==> config.mk <==
export PLATFORM = asap7
export DESIGN_NAME = systolic_ctrl
export DESIGN_NICKNAME = d
export VERILOG_FILES = /design/src/rtl/systolic_pkg.sv /design/src/rtl/systolic_ctrl_skew.sv /design/src/rtl/systolic_ctrl.sv
export SDC_FILE = /design/constraint.sdc
export NUM_CORES = 1
export LEC_CHECK = 0
export BUFFER_PORTS_ARGS = -buffer_cell BUFx4_ASAP7_75t_R
export CORE_MARGIN = 3
export CORE_UTILIZATION = 40
export CORNER = BC
export DETAILED_ROUTE_END_ITERATION = 16
export GPL_TIMING_DRIVEN = 0
export HOLD_SLACK_MARGIN = 5.0
export SKIP_CTS_REPAIR_TIMING = 1
export SLEW_MARGIN = 20
export SYNTH_ARGS = -nofsm -noshare
export SYNTH_HDL_FRONTEND = slang
export SYNTH_HIERARCHICAL = 1
export SYNTH_MINIMUM_KEEP_SIZE = 0
export SYNTH_SLANG_ARGS = --single-unit
export TNS_END_PERCENT = 5
==> constraint.sdc <==
# times in ps, capacitances in fF
create_clock -name clk -period 421 [get_ports clk]
set_input_delay 84.2 -clock clk [delete_from_list [all_inputs] [get_ports clk]]
set_output_delay 84.2 -clock clk [all_outputs]
set_load 5 [all_outputs]
==> src/rtl/systolic_pkg.sv <==
// rtl/systolic_pkg.sv - shared types and defaults for the systolic array controller
package systolic_pkg;

  localparam int DEF_SIZE  = 4;
  localparam int DEF_K_MAX = 256;

  // Width needed to hold an inner-dimension length of 0..k_max
  function automatic int kw_of(input int k_max);
    return $clog2(k_max + 1);
  endfunction

  typedef enum logic [2:0] {
    ST_IDLE,
    ST_CLEAR,
    ST_FEED,
    ST_DRAIN,
    ST_DONE
  } state_e;

endpackage

==> src/rtl/systolic_ctrl_skew.sv <==
// rtl/systolic_ctrl_skew.sv - lane enable skew shift register (lane i = input delayed 1+i)
module ctrl_skew #(
  parameter int SIZE = 4
) (
  input  logic            clk,
  input  logic            rst,
  input  logic            flush,
  input  logic            din,
  output logic [SIZE-1:0] lane_en
);

  logic [SIZE-1:0] shift_q;
  logic [SIZE-1:0] shift_d;

  // Shift toward higher lanes each cycle; flush empties the whole pipe
  always_comb begin
    shift_d = {shift_q[SIZE-2:0], din};
    if (flush) begin
      shift_d = '0;
    end
  end

  // Skew pipe register
  always_ff @(posedge clk or negedge rst) begin
    if (!rst) begin
      shift_q <= '0;
    end else begin
      shift_q <= shift_d;
    end
  end

  assign lane_en = shift_q;

endmodule

==> src/rtl/systolic_ctrl.sv <==
// rtl/systolic_ctrl.sv - output-stationary systolic array sequencer (optional SYSTOLIC_CTRL_PERF_EN busy-cycle counter)
module systolic_ctrl
  import systolic_pkg::*;
#(
  parameter int SIZE  = DEF_SIZE,
  parameter int K_MAX = DEF_K_MAX,
  parameter int KW    = kw_of(K_MAX)
) (
  input  logic                     clk,
  input  logic                     rst,
  input  logic                     start,
  input  logic [KW-1:0]            k_len,
  input  logic                     abort,
  output logic                     busy,
  output logic                     cmd_err,
  output logic                     array_clr,
  output logic                     rd_en,
  output logic [KW-1:0]            rd_k,
  output logic [SIZE-1:0]          lane_en,
  output logic                     result_valid,
  input  logic                     result_ready,
  output logic [$clog2(SIZE)-1:0]  result_row,
  output logic                     done
`ifdef SYSTOLIC_CTRL_PERF_EN
  ,
  output logic [31:0]              perf_cycles
`endif
);

  localparam int RW = $clog2(SIZE);
  // Wide enough for k_len + 2*SIZE without wrapping at K_MAX
  localparam int TW = KW + $clog2(2 * SIZE) + 1;

  localparam logic [KW-1:0] K_MAX_V  = KW'(K_MAX);
  localparam logic [TW-1:0] SKEW_CYC = TW'(2 * SIZE);
  localparam logic [RW-1:0] R_LAST   = RW'(SIZE - 1);

  state_e          state_q, state_d;
  logic [KW-1:0]   k_len_q, k_len_d;
  logic [TW-1:0]   t_q, t_d;
  logic [RW-1:0]   r_q, r_d;
  logic            cmd_err_q, cmd_err_d;
  logic            array_clr_q, array_clr_d;
  logic            rd_en_q, rd_en_d;
  logic [KW-1:0]   rd_k_q, rd_k_d;
  logic            k_bad;
  logic [TW-1:0]   t_last;

  assign k_bad  = (k_len == '0) || (k_len > K_MAX_V);
  assign t_last = TW'(k_len_q) + SKEW_CYC - TW'(1);

  // Next-state, counters and registered-output precomputation
  always_comb begin
    state_d   = state_q;
    k_len_d   = k_len_q;
    t_d       = t_q;
    r_d       = r_q;
    cmd_err_d = 1'b0;

    case (state_q)
      ST_IDLE: begin
        t_d = '0;
        r_d = '0;
        if (start) begin
          if (k_bad) begin
            cmd_err_d = 1'b1;
          end else begin
            k_len_d = k_len;
            state_d = ST_CLEAR;
          end
        end
      end
      ST_CLEAR: begin
        t_d     = '0;
        state_d = ST_FEED;
      end
      ST_FEED: begin
        if (t_q == t_last) begin
          t_d     = '0;
          state_d = ST_DRAIN;
        end else begin
          t_d = t_q + TW'(1);
        end
      end
      ST_DRAIN: begin
        if (result_ready) begin
          if (r_q == R_LAST) begin
            r_d     = '0;
            state_d = ST_DONE;
          end else begin
            r_d = r_q + RW'(1);
          end
        end
      end
      ST_DONE: begin
        state_d = ST_IDLE;
      end
      default: begin
        state_d = ST_IDLE;
      end
    endcase

    // Abort overrides everything once an operation is in flight
    if (abort && (state_q != ST_IDLE)) begin
      state_d = ST_IDLE;
      t_d     = '0;
      r_d     = '0;
    end

    array_clr_d = (state_d == ST_CLEAR);
    rd_en_d     = (state_d == ST_FEED) && (t_d < TW'(k_len_d));
    rd_k_d      = rd_en_d ? t_d[KW-1:0] : '0;
  end

  // Control state and registered outputs
  always_ff @(posedge clk or negedge rst) begin
    if (!rst) begin
      state_q     <= ST_IDLE;
      k_len_q     <= '0;
      t_q         <= '0;
      r_q         <= '0;
      cmd_err_q   <= 1'b0;
      array_clr_q <= 1'b0;
      rd_en_q     <= 1'b0;
      rd_k_q      <= '0;
    end else begin
      state_q     <= state_d;
      k_len_q     <= k_len_d;
      t_q         <= t_d;
      r_q         <= r_d;
      cmd_err_q   <= cmd_err_d;
      array_clr_q <= array_clr_d;
      rd_en_q     <= rd_en_d;
      rd_k_q      <= rd_k_d;
    end
  end

  ctrl_skew #(
    .SIZE (SIZE)
  ) u_skew (
    .clk     (clk),
    .rst     (rst),
    .flush   (abort),
    .din     (rd_en_q),
    .lane_en (lane_en)
  );

  assign busy         = (state_q != ST_IDLE);
  assign cmd_err      = cmd_err_q;
  assign array_clr    = array_clr_q;
  assign rd_en        = rd_en_q;
  assign rd_k         = rd_k_q;
  assign result_valid = (state_q == ST_DRAIN);
  assign result_row   = r_q;
  assign done         = (state_q == ST_DONE);

`ifdef SYSTOLIC_CTRL_PERF_EN
  logic [31:0] perf_q, perf_d;

  // Busy-cycle counter: cleared on accepted start, saturating, held while idle
  always_comb begin
    perf_d = perf_q;
    if ((state_q == ST_IDLE) && start && !k_bad) begin
      perf_d = '0;
    end else if ((state_q != ST_IDLE) && (perf_q != '1)) begin
      perf_d = perf_q + 32'd1;
    end
  end

  // Performance counter register
  always_ff @(posedge clk or negedge rst) begin
    if (!rst) begin
      perf_q <= '0;
    end else begin
      perf_q <= perf_d;
    end
  end

  assign perf_cycles = perf_q;
`endif

endmodule

* Word level (Yosys, flattened, before mapping)
Index checks and enable logic that the tools add are counted.
Storage, ports and cells: bits in registers 43, input bits 14, word-level logic and storage cells 55
Operators by class: magnitude comparators 2, eq/ne operators 9, $add $sub $neg 4, reduce and logical (&&, ||, !) cells 9, mux-type cells 22
Operators by type and width (count):
- $mux 9 | 4
- $mux 13 | 2
- $pmux 13 s2 | 1
- $mux 3 | 6
- $add 13x1->13 const B | 1
- $eq 13x13->1 | 1
- $lt 13x9->1 | 1
- $pmux 3 s4 | 1
- $sub 10x1->11 const B | 1
- $add 9x4->10 const B | 1
- $eq 3x2->1 const B | 3
- $gt 9x9->1 const B | 1
- $logic_not 9->1 | 1
- $eq 3x1->1 const B | 2
- $mux 2 | 3
- $reduce_bool 3->1 | 2
- $mux 4 | 1
- $pmux 2 s2 | 1
- $eq 3x3->1 const B | 1
- $logic_not 3->1 | 1
- $mux 1 | 3
- $ne 3x1->1 const B | 1
- $add 2x1->2 const B | 1
- $eq 2x2->1 const B | 1
- other kinds (4) | 5

* Logic depth before layout (Yosys ltp)
Gate-level depths: netlist of the first run.
depth after elaboration 9, depth in mapped cells 13, depth with buffers taken out 10

* Hierarchy
Netlist of the first run, hierarchy kept.
By module, submodules not included:
- systolic_ctrl | cells an instance 301, area an instance 40.051 um^2, instances 1
- ctrl_skew | cells an instance 14, area an instance 2.202 um^2, instances 1

* Worst setup path after synthesis of the first run
OpenSTA, ideal clock, no wires.
path kind input -> register, start input k_len[0], end register rd_k_q[7] (netlist: rd_k[7]), data required time 406.2 ps, data arrival time 324.2 ps, buffers on the path 3, setup slack 82.0 ps, stages on the path 12, cells stage by stage OR4x1 > OA21x2 > OR4x1 > BUFx3 > BUFx3 > NAND2x1 > OAI21x1 > NAND2x1 > MAJx2 > AND4x1 > BUFx2 > AND3x2
Between the ends: word-level cells in the longest chain between the ends 9, elaborated cells between the ends (all ways) 14, those cells by class order compare: 2; eq/ne: 1; mux: 8; reduce/logical: 3
Ends and longest elaborated chain:
- from (decl) | line systolic_ctrl.sv:12 | input logic [KW-1:0] k_len,
- branches (longest 7 deep; another with $lt 13x9->1)
- $logic_and 1x1->1 (*) | line systolic_ctrl.sv:111 | rd_en_d = (state_d == ST_FEED) && (t_d < TW'(k_len_d));
- $mux 9 (*) | line systolic_ctrl.sv:112 | rd_k_d = rd_en_d ? t_d[KW-1:0] : '0;
- net rd_k_d[7] | line systolic_ctrl.sv:45 | logic [KW-1:0] rd_k_q, rd_k_d;
- to (signal assigned) | line systolic_ctrl.sv:134 | rd_k_q <= rd_k_d;
- to (decl) | line systolic_ctrl.sv:45
Mark *: on every way through the listed nets, which the timed path passes. A chain may end at the register's enable or synchronous reset.

* Worst setup path in the final report of the first run
start register k_len_q[0], end register rd_k_q[7] (netlist: rd_k[7])
Between the ends: word-level cells in the longest chain between the ends 9, elaborated cells between the ends (all ways) 16, those cells by class add/sub: 2; order compare: 1; eq/ne: 2; mux: 10; reduce/logical: 1
Ends and longest elaborated chain:
- from (decl) | line systolic_ctrl.sv:39 | logic [KW-1:0] k_len_q, k_len_d;
- from (signal assigned) | line systolic_ctrl.sv:128 | k_len_q <= k_len_d;
- $add 9x4->10 | line systolic_ctrl.sv:50 | assign t_last = TW'(k_len_q) + SKEW_CYC - TW'(1);
- $sub 10x1->11 | line systolic_ctrl.sv:50
- $eq 13x13->1 | line systolic_ctrl.sv:78 | if (t_q == t_last) begin
- $mux 13 / $mux 3 (equally long branches) | line systolic_ctrl.sv:78
- $pmux 13 s2 / $pmux 3 s4 (equally long branches) | line systolic_ctrl.sv:60 | case (state_q)
- $mux 13 / $mux 3 (equally long branches) | line systolic_ctrl.sv:104 | if (abort && (state_q != ST_IDLE)) begin
- $lt 13x9->1 / $eq 3x2->1 (equally long branches) | line systolic_ctrl.sv:111
- $logic_and 1x1->1 | line systolic_ctrl.sv:111
- $mux 9 (*) | line systolic_ctrl.sv:112
- net rd_k_d[7] | line systolic_ctrl.sv:45
Mark *: on every way through the listed nets, which the timed path passes. The rest lies on a longest branch.

==> results of run 1 <==
-- placed cells by master, fill, tap and decap left out, types with 8 or more instances in the layout --
master | synthesis | final
XNOR2x2_ASAP7_75t_R | 8 | 8
BUFx4_ASAP7_75t_R | 0 | 34
BUFx2_ASAP7_75t_R | 11 | 17
OA211x2_ASAP7_75t_R | 8 | 8
OA21x2_ASAP7_75t_R | 14 | 14
NAND2x1_ASAP7_75t_R | 21 | 21
OR3x1_ASAP7_75t_R | 21 | 21
DFFASRHQNx1_ASAP7_75t_R | 43 | 43
OR4x1_ASAP7_75t_R | 11 | 11
AND3x1_ASAP7_75t_R | 12 | 12
INVx1_ASAP7_75t_R | 46 | 46
OR2x2_ASAP7_75t_R | 9 | 9
NOR2x1_ASAP7_75t_R | 13 | 13
AND3x2_ASAP7_75t_R | 9 | 9
AO21x1_ASAP7_75t_R | 23 | 23
TIEHIx1_ASAP7_75t_R | 2 | 43
-- synthesized netlist by cell type (3+ instances only) --
| cell | instances |
|---|---|
| INVx1_ASAP7_75t_R | 46 |
| OR3x1_ASAP7_75t_R | 21 |
| AND3x1_ASAP7_75t_R | 12 |
| BUFx6f_ASAP7_75t_R | 3 |
| AND3x2_ASAP7_75t_R | 9 |
| NAND2x1_ASAP7_75t_R | 21 |
| OR4x1_ASAP7_75t_R | 11 |
| OA211x2_ASAP7_75t_R | 8 |
| AO221x1_ASAP7_75t_R | 4 |
| XOR2x2_ASAP7_75t_R | 4 |
| AO21x1_ASAP7_75t_R | 23 |
| OAI21x1_ASAP7_75t_R | 7 |
| OA21x2_ASAP7_75t_R | 14 |
| OR2x2_ASAP7_75t_R | 9 |
| BUFx3_ASAP7_75t_R | 4 |
| OR5x1_ASAP7_75t_R | 4 |
| NAND3x1_ASAP7_75t_R | 3 |
| DFFASRHQNx1_ASAP7_75t_R | 43 |
| AND4x1_ASAP7_75t_R | 5 |
| AND2x2_ASAP7_75t_R | 5 |
| XNOR2x2_ASAP7_75t_R | 8 |
| BUFx2_ASAP7_75t_R | 11 |
| NOR2x1_ASAP7_75t_R | 13 |
-- power by group through the flow --
| stage | clock network (uW) | logic [uW] | registers, uW |
|---|---|---|---|
| after floorplan | 0 | 121 | 129 |
| after global placement | 0 | 144 | 131 |
| after detailed placement | 0 | 145 | 131 |
| after CTS | 93.1 | 146 | 128 |
| after global routing | 96.3 | 152 | 129 |
| final | 91.3 | 145 | 128 |
-- layer usage --
layer / vias to the layer above / part of all wire (%) / GRT usage, %
M1: 1201 / - / -
M2: 1726 / 35 / 9.01
M3: 177 / 50 / 8.97
M4: 33 / 10 / 1.80
M5: 0 / 3.9 / 1.32
M6: 0 / 0 / 0
M7: - / 0 / 0
-- area by class of cell --
type	instances	area, um2	share of cell area, %
tap	74	2.16	4.28
sequential	43	16.3	32.3
buffer	19	1.71	3.38
clock inverter	1	0.0875	0.173
tie	43	1.88	3.73
timing repair buffer	34	3.47	6.88
inverter	47	2.07	4.11
clock buffer	7	0.671	1.33
multi-input combinational	204	22.1	43.8
-- state kept, by name, indices dropped and copies added, names as in the netlist --
name / cells
k_len_q: 9
t_q: 13
rd_k: 9
cmd_err: 1
array_clr: 1
rd_en: 1
u_skew/lane_en: 4
result_row: 2
state_q: 3
-- final timing paths --
| path | from | to | slack, ps | depth (start not counted) |
|---|---|---|---|---|
| min in group asynchronous | rst | t_q[9] | 45 | 1 |
| setup / recovery | k_len_q[0] | rd_k[7] | 60 | 13 |
| hold / removal | u_skew/lane_en[0] | u_skew/lane_en[1] | 34 | 1 |
| hold reg to reg | u_skew/lane_en[0] | u_skew/lane_en[1] | 34 | 1 |
| setup reg to reg | k_len_q[0] | rd_k[7] | 60 | 13 |
| max in group asynchronous | rst | k_len_q[4] | 338 | 1 |
-- kinds of logic (layout without fill, tap and decap cells) --
| family | count (synthesis) | after routing | synth area share, % |
|---|---|---|---|
| adders and majority gates | 2 | 2 | 0.621 |
| xor gates and xnor gates | 12 | 12 | 4.55 |
| other | 2 | 43 | 0.207 |
| buffers and inverters | 66 | 108 | 8.94 |
| AOI/OAI and AO/OA | 71 | 71 | 19.7 |
| and+or+nand+nor | 119 | 119 | 27.4 |
| DFF | 43 | 43 | 38.6 |
-- per-stage QoR --
step                      worst slack [ps]  cell area [um2]
after floorplan                       82.0             44.0
after global placement                42.2             49.7
after detailed placement              42.1             49.7
after CTS                             62.5             50.4
after global routing                  53.3             50.4
final                                 60.3             50.4
==> run_results.csv, run 1 <==
group,metric,value,unit
floorplan,die_x,16.3,um
floorplan,core_area,102,um2
yosys,yosys_warnings,33,
pwr,fin_total_pwr,365,uW
pwr,irDropWorstVdd,2310,uV
yosys,post_synthesis_average_cell_area,0.134,um2
clocking,worst_path_clk_slew,30,ps
timing,max_freq,2770,MHz
grt,grt.total_usage,4.36,%
finish,finish.utilization,49.5,%
clocking,tritoncts,"built",
route,first_iter_violations,67,
pwr,power_leakage,0.0271,uW
yosys,postSynthCellCount,315,
yosys,synth.ff_latch_count,43,
pwr,p_sw,143,uW
grt,grt_overflow_total,0,
yosys,synth-seq-area-share,38.6,%
route,m2_wirelength,345,um
route,wl_per_cell,2.06,um
timing,final.setup.tns,0,ps
yosys,synth-async-reset-ratio,100,%
route,routed_wirelength,973,um
grt,maximum_number_of_pins_on_one_net_before_global_route_repair,44,
critical_path,slowest_stage,"DFFASRHQNx1_ASAP7_75t_R",
status,outcome,"complete, no violations",
critical_path,critical-path-top-cell-by-count,"AO21x1_ASAP7_75t_R",
timing,report.final.hold_viol_count,0,
timing,worst-slew-pin-transition,110,ps
yosys,synth.distinct_cells,42,
clocking,cts-buffers-inserted,5,
critical_path,critical_path.startpoint_type,"flop",
clocking,cts.sink_count,43,
route,route.antenna.remaining_nets,0,
clocking,cts_root_buf,"BUFx2_ASAP7_75t_R",
critical_path,cp.required,449,ps
place,place_hpwl,752,um
finish,finalNonFillerCells,472,
critical_path,crit_chain,"AND3x1 > BUFx3 > OR3x1 > XNOR2x2 > AND5x2 > BUFx4f > OA21x2 > AO21x1 > OA222x2 > AO221x1 > AO21x1 > BUFx6f > AND3x2",
clocking,ctsHtreeMaxLevel,2,
floorplan,placementRows,37,
route,drt_first_pass_iters,4,
grt,grt_pass1_vias,2777,
floorplan,die-area,265,um2
timing,final.hold.worst_slack,33.7,ps
timing,final_min_period_over_clock_period,85.7,%
timing,final_critical_delay_including_setup_and_external_delays,361,ps
yosys,synth_area_leader_cell,"DFFASRHQNx1_ASAP7_75t_R",
timing,grt_setup_unrepaired,"no",
place,gpl.final_weighted_congestion,0.566,
critical_path,count_of_buffering_cells_on_the_critical_path_with_inverters_included,3,
critical_path,worstPathArrival,389,ps
route,drc_errors,0,
pwr,power.share.sequential,35.1,%
critical_path,timing_worst_setup_path_type,"reg2reg",
critical_path,path_max_fanout,10,
floorplan,top_level_ports,35,
timing,setup_viol,0,
clocking,clock_latency,43,ps
floorplan,die_height,16.3,um
finish,final_layout_size_suffix_gt1_share,33.2,%
grt,grt_first_pass_wirelength,1480,um
floorplan,start_util,41.4,%
pwr,power.combinational.fraction,39.9,%
finish,antenna_cells_inserted,0,
pwr,pwr_density_cell,7230,nW/um2
clocking,ctsLongestPathBuffers,2,
finish,fillers,571,
pwr,clock_power_share,25.0,%
place,placed_cells,464,
timing,slew_headroom,65.5,%
yosys,synth.top_cell.area_share,38.6,%
route,viasPerCell,6.65,
flow_run,maxCapViolations,0,
yosys,synth.top_cells.by_area,"DFFASRHQNx1_ASAP7_75t_R (39%), AO21x1_ASAP7_75t_R (4.8%), INVx1_ASAP7_75t_R (4.8%)",
pwr,switching_share,39.3,%
critical_path,timing.critical_path.max_delay_family,"compound AO/OA/AOI/OAI gates",
finish,area_growth_syn_to_layout,19.4,%
timing,finalClockSkew,5.31,ps
place,io_buffers,34,
critical_path,worst_setup_path_end_kind,"flop",
route,route.vias.total,3137,
finish,finish.net_count,411,
route,wl_m3,489,um
pwr,internal-power,221,uW
yosys,synth-main-ff-cell,"DFFASRHQNx1_ASAP7_75t_R",
yosys,syn-cell-area,42.3,um2
worst_hold_path,path_category_of_the_worst_min_delay_check,"reg2reg",
timing,slew_viol_final,0,
route,wl_m4,99,um
critical_path,worst_path_largest_cell_delay,60,ps
Note: power is estimated with default switching activity, not from simulation.
==> run 2, diff against run 1 <==
--- a/config.mk
+++ b/config.mk
@@ -6,6 +6,7 @@
 export NUM_CORES = 1
 export LEC_CHECK = 0
 export BUFFER_PORTS_ARGS = -buffer_cell BUFx4_ASAP7_75t_R
+export CORE_ASPECT_RATIO = 1.1
 export CORE_MARGIN = 3
 export CORE_UTILIZATION = 40
 export CORNER = BC
==> run 2 against run 1 <==
Sequential cell count is the same; combinational power hardly changed; setup slack gained 1.3 ps; sequential share of layout area fell by 0.084 points; maximum frequency up 0.36%; clock power grew 1%; critical path type unchanged; largest power group unchanged; highest routed layer unchanged.
==> run_results.csv, run 2 (synthesis gave the netlist of run 1 again) <==
group,metric,value,unit
status,outcome,"complete, no violations",
finish,finish.net_count,411,
finish,largest_register_ff_count,13,
critical_path,worstPathArrival,388,ps
finish,area_growth_syn_to_layout,19.7,%
timing,slew_viol_final,0,
critical_path,critical_path.startpoint_type,"flop",
timing,max_freq,2780,MHz
grt,grt_overflow_total,0,
finish,finalInstanceArea,50.6,um2
critical_path,path_max_fanout,10,
place,gpl.final_weighted_congestion,0.545,
clocking,clock_latency,44,ps
critical_path,count_of_buffering_cells_on_the_critical_path_with_inverters_included,3,
clocking,ctsLongestPathBuffers,2,
floorplan,placementRows,39,
worst_hold_path,path_category_of_the_worst_min_delay_check,"reg2reg",
finish,finalNonFillerCells,476,
timing,setup_viol,0,
grt,maximum_number_of_pins_on_one_net_before_global_route_repair,44,
flow_run,maxCapViolations,0,
clocking,cts.sink_count,43,
floorplan,die-area,265,um2
route,drc_errors,0,
critical_path,worst-r2r-cell-count,13,
grt,grt_first_pass_wirelength,1490,um
clocking,worst_path_clk_slew,32,ps
timing,report.final.hold_viol_count,0,
floorplan,core_area,103,um2
clocking,cts-buffers-inserted,5,
floorplan,die_height,16.8,um
critical_path,rrSetupSlack,62,ps
critical_path,timing.critical_path.max_delay_family,"compound AO/OA/AOI/OAI gates",
clocking,cts_root_buf,"BUFx2_ASAP7_75t_R",
critical_path,critical_path_cell_count,13,
route,viasPerCell,6.55,
critical_path,cp.required,449,ps
timing,final_min_period_over_clock_period,85.4,%
route,routed_wirelength,985,um
floorplan,die_x,15.8,um
clocking,ctsHtreeMaxLevel,2,
pwr,power_leakage,0.0271,uW
timing,worst-slew-pin-transition,84.2,ps
timing,finalClockSkew,5.88,ps
critical_path,slowest_stage,"DFFASRHQNx1_ASAP7_75t_R",
critical_path,crit_chain,"AND3x1 > BUFx3 > OR3x1 > XNOR2x2 > AND5x2 > BUFx4f > OA21x2 > AO21x1 > OA222x2 > AO221x1 > AO21x1 > BUFx6f > AND3x2",
place,placedInstanceArea,49.8,um2
finish,registers.top_by_ff_count,"t_q",
route,drt_first_pass_iters,6,
route,route.antenna.remaining_nets,0,
floorplan,top_level_ports,35,
route,route.vias.total,3120,
pwr,pwr_density_cell,7230,nW/um2
timing,grt_setup_unrepaired,"no",
critical_path,reg2reg_end,"rd_k[7]",
critical_path,timing_worst_setup_path_type,"reg2reg",
place,place_hpwl,758,um
route,first_iter_violations,65,
floorplan,start_util,41.1,%
place,io_buffers,34,
pwr,irDropWorstVdd,2000,uV
finish,mostFrequentLayoutCell,"INVx1_ASAP7_75t_R",
finish,antenna_cells_inserted,0,
critical_path,worst_setup_path_end_kind,"flop",
worst_hold_path,hold_path.startpoint,"u_skew/lane_en[0]",
finish,final_layout_size_suffix_gt1_share,33.2,%
timing,slew_headroom,73.7,%
critical_path,critical-path-top-cell-by-count,"AO21x1_ASAP7_75t_R",
grt,grt_pass1_vias,2809,
clocking,tritoncts,"built",
timing,final_critical_delay_including_setup_and_external_delays,359,ps
grt,grt.total_usage,4.41,%
route,wl_per_cell,2.07,um
finish,most_frequent_cells_in_the_layout,"INVx1_ASAP7_75t_R (46), DFFASRHQNx1_ASAP7_75t_R (43), TIEHIx1_ASAP7_75t_R (43)",
timing,final.setup.tns,0,ps
critical_path,worst_path_largest_cell_delay,60,ps
critical_path,critical_path.reg2reg.startpoint,"k_len_q[0]",
place,placed_cells,468,
critical_path,critPathLaunch,"k_len_q[0]",
critical_path,critical_path.endpoint,"rd_k[7]",
run 2: worst min-delay path by stage:
stage | end | slack (ps) | depth (start not counted)
finish | u_skew/lane_en[1] | 34 | 1
global route | u_skew/lane_en[1] | 35 | 1
CTS | u_skew/lane_en[1] | 34 | 1
detailed placement | u_skew/lane_en[2] | 37 | 1
global placement | u_skew/lane_en[2] | 36 | 1
floorplan | u_skew/lane_en[1] | 36 | 1
run 2: power by group:
part / internal, uW / leakage (uW) / switching, uW
Combinational: 70.8 / 0.0220 / 75.1
Clock: 36.0 / 0.000576 / 56.6
Sequential: 114 / 0.00453 / 13.6
Total: 220 / 0.0271 / 145
run 2: final cells by class:
class	instances	area [um2]
fillers	544	52.4
clock buffers	6	0.598
tie cells	43	1.88
flip-flops and latches	43	16.3
plain buffers	19	1.71
repair buffers	34	3.47
well taps	78	2.27
inverters	47	2.07
clock inverters	2	0.175
multi-input cells	204	22.1
run 2: metrics by stage:
stage | util [%] | total power (uW) | hold WS [ps] | setup WS (ps)
2_1_floorplan | - | 250 | 35.6 | 82.0
3_3_place_gp | 48.4 | 275 | 35.9 | 40.3
3_5_place_dp | 48.4 | 276 | 36.6 | 40.8
4_1_cts | 49.1 | 369 | 34.1 | 63.2
5_1_grt | 49.1 | 379 | 35.5 | 52.8
6_report | 49.1 | 366 | 34.0 | 61.6
run 2: metal layers:
layer	track usage [%]	wire length (um)	share of wire [%]	vias to the layer above
M1	-	-	-	1201
M2	9.01	358	36	1746
M3	9.40	512	52	150
M4	1.49	76	7.7	23
M5	1.38	38	3.9	0
M6	0	0	0	0
M7	0	0	0	-
==> run 3, diff against run 2 <==
--- a/config.mk
+++ b/config.mk
@@ -8,11 +8,12 @@
 export BUFFER_PORTS_ARGS = -buffer_cell BUFx4_ASAP7_75t_R
 export CORE_ASPECT_RATIO = 1.1
 export CORE_MARGIN = 3
-export CORE_UTILIZATION = 40
+export CORE_UTILIZATION = 49
 export CORNER = BC
 export DETAILED_ROUTE_END_ITERATION = 16
 export GPL_TIMING_DRIVEN = 0
 export HOLD_SLACK_MARGIN = 5.0
+export PLACE_DENSITY = 0.7
 export SKIP_CTS_REPAIR_TIMING = 1
 export SLEW_MARGIN = 20
 export SYNTH_ARGS = -nofsm -noshare
==> constraint.sdc (replaced) <==
# times in ps, capacitances in fF
create_clock -name clk -period 421 [get_ports clk]
set_input_delay 84.2 -clock clk [delete_from_list [all_inputs] [get_ports clk]]
set_output_delay 84.2 -clock clk [all_outputs]
set_load 1 [all_outputs]
==> run 3 against run 2 <==
Sequential share of layout area grew 0.27 points; sequential cell count is the same; core utilization grew 11 points; critical path depth is the same; register-to-register slack lost 3 ps; clock power shrank 18%; routed wire length shrank 5.2%; non-clock buffer count is the same; critical endpoint unchanged.
==> run_results.csv, run 3 (synthesis gave the netlist of run 1 again) <==
group,metric,value,unit
route,viasPerCell,6.63,
worst_hold_path,hold_depth,1,
grt,grt_pass1_vias,2837,
finish,most_frequent_cells_in_the_layout,"INVx1_ASAP7_75t_R (46), DFFASRHQNx1_ASAP7_75t_R (43), TIEHIx1_ASAP7_75t_R (43)",
floorplan,top_level_ports,35,
finish,finish.net_count,411,
clocking,ctsHtreeMaxLevel,2,
route,first_iter_violations,83,
critical_path,critical_path.startpoint_type,"flop",
floorplan,die-area,234,um2
timing,final.setup.tns,0,ps
critical_path,cp.required,449,ps
timing,slew_viol_final,0,
clocking,cts-buffers-inserted,5,
floorplan,placementRows,35,
critical_path,worst-r2r-cell-count,13,
clocking,cts.sink_count,43,
pwr,clock_power_share,22.0,%
worst_hold_path,min_to,"u_skew/lane_en[1]",
timing,grt_setup_unrepaired,"no",
place,io_buffers,34,
flow_run,maxCapViolations,0,
floorplan,core_area,83.2,um2
clocking,tritoncts,"built",
pwr,pwr_density_cell,6860,nW/um2
timing,slew_headroom,72.9,%
route,route.antenna.remaining_nets,0,
clocking,cts_root_buf,"BUFx2_ASAP7_75t_R",
finish,final_layout_size_suffix_gt1_share,33.2,%
timing,final_critical_delay_including_setup_and_external_delays,363,ps
route,drc_errors,0,
pwr,internal-power,206,uW
timing,report.final.hold_viol_count,0,
finish,antenna_cells_inserted,0,
finish,area_growth_syn_to_layout,18.7,%
place,gpl.final_weighted_congestion,0.546,
grt,maximum_number_of_pins_on_one_net_before_global_route_repair,44,
worst_hold_path,hold_path.startpoint,"u_skew/lane_en[0]",
finish,registers.top_by_ff_count,"t_q",
critical_path,critical_path.reg2reg.startpoint,"k_len_q[0]",
timing,final_min_period_over_clock_period,86.1,%
route,route.vias.total,3101,
finish,mostFrequentLayoutCell,"INVx1_ASAP7_75t_R",
route,wl_per_cell,2.00,um
route,drt_first_pass_iters,4,
place,placed_cells,460,
grt,grt_first_pass_wirelength,1440,um
pwr,power.combinational.fraction,40.9,%
critical_path,path_max_fanout,10,
finish,finish.utilization,60.3,%
critical_path,rrSetupSlack,58,ps
timing,final.hold.worst_slack,36.3,ps
critical_path,timing_worst_setup_path_type,"reg2reg",
pwr,power.share.sequential,37.1,%
timing,setup_viol,0,
timing,max_freq,2760,MHz
place,place_hpwl,726,um
worst_hold_path,path_category_of_the_worst_min_delay_check,"reg2reg",
critical_path,worstPathArrival,391,ps
clocking,clock_latency,43,ps
finish,largest_register_ff_count,13,
floorplan,die_height,15.7,um
floorplan,start_util,50.8,%
clocking,ctsLongestPathBuffers,2,
finish,finalNonFillerCells,468,
pwr,switching_share,40.1,%
grt,grt_overflow_total,0,
pwr,p_sw,138,uW
clocking,worst_path_clk_slew,30,ps
status,outcome,"complete, no violations",
timing,worst-slew-pin-transition,86.8,ps
route,routed_wirelength,934,um
pwr,power_leakage,0.0269,uW
timing,finalClockSkew,4.87,ps
floorplan,die_x,14.9,um
critical_path,worst_setup_path_end_kind,"flop",
critical_path,reg2reg_end,"rd_k[7]",
pwr,irDropWorstVdd,1380,uV
grt,grt.total_usage,4.72,%
-- run 3: cell types whose count changed in the layout (fill, tap and decap cells not counted) --
cell / before / now
BUFx12_ASAP7_75t_R: 1 / 0
BUFx2_ASAP7_75t_R: 16 / 17
INVx3_ASAP7_75t_R: 1 / 2
INVx5_ASAP7_75t_R: 1 / 0
-- run 3: per-stage QoR --
| step | cell area, um2 | power [uW] | setup slack (ps) |
|---|---|---|---|
| final | 50.1 | 344 | 58.4 |
| after global routing | 50.1 | 355 | 49.0 |
| after CTS | 50.1 | 345 | 61.8 |
| after detailed placement | 49.6 | 271 | 41.4 |
| after global placement | 49.6 | 270 | 42.0 |
| after floorplan | 44.0 | 246 | 82.1 |
-- run 3: critical path: stages, from the launching register on --
cell and delay [ps]:
DFFASRHQNx1_ASAP7_75t_R 62, AND3x1_ASAP7_75t_R 20, BUFx3_ASAP7_75t_R 20, OR3x1_ASAP7_75t_R 25, XNOR2x2_ASAP7_75t_R 22, AND5x2_ASAP7_75t_R 35, BUFx4f_ASAP7_75t_R 20, OA21x2_ASAP7_75t_R 18
AO21x1_ASAP7_75t_R 20, OA222x2_ASAP7_75t_R 28, AO221x1_ASAP7_75t_R 21, AO21x1_ASAP7_75t_R 17, BUFx6f_ASAP7_75t_R 16, AND3x2_ASAP7_75t_R 20
-- run 3: final cells by class --
class	instances	area, um2
clock buffer	6	0.437
tap	70	2.04
clock inverter	2	0.146
fill	473	33.0
inverter	47	2.07
buffer	19	1.71
multi-input combinational	204	22.1
sequential	43	16.3
tie	43	1.88
timing repair buffer	34	3.47
-- run 3: how the worst max path moves through the flow --
stage                     from       to  slack (ps)  cells after the start
global placement      k_len[4]  rd_k[5]          42                     13
detailed placement    k_len[4]  rd_k[3]          41                     13
global route        k_len_q[0]  rd_k[0]          49                     13
floorplan             k_len[0]  rd_k[7]          82                     12
finish              k_len_q[0]  rd_k[7]          58                     13
CTS                 k_len_q[0]  rd_k[7]          62                     13
-- run 3: power groups by stage --
stage	Clock, uW	Sequential, uW	Combinational (uW)
after floorplan	0	129	117
after global placement	0	131	139
after detailed placement	0	131	140
after CTS	77.4	127	141
after global routing	80.5	128	147
final	75.9	128	141
-- run 3: layer usage --
layer | part of all wire (%) | track usage, % | wire length [um]
M2 | 34 | 9.09 | 318
M3 | 52 | 10.3 | 486
M4 | 8.4 | 1.68 | 78
M5 | 5.6 | 1.76 | 52
M6 | 0 | 0 | 0
M7 | 0 | 0 | 0
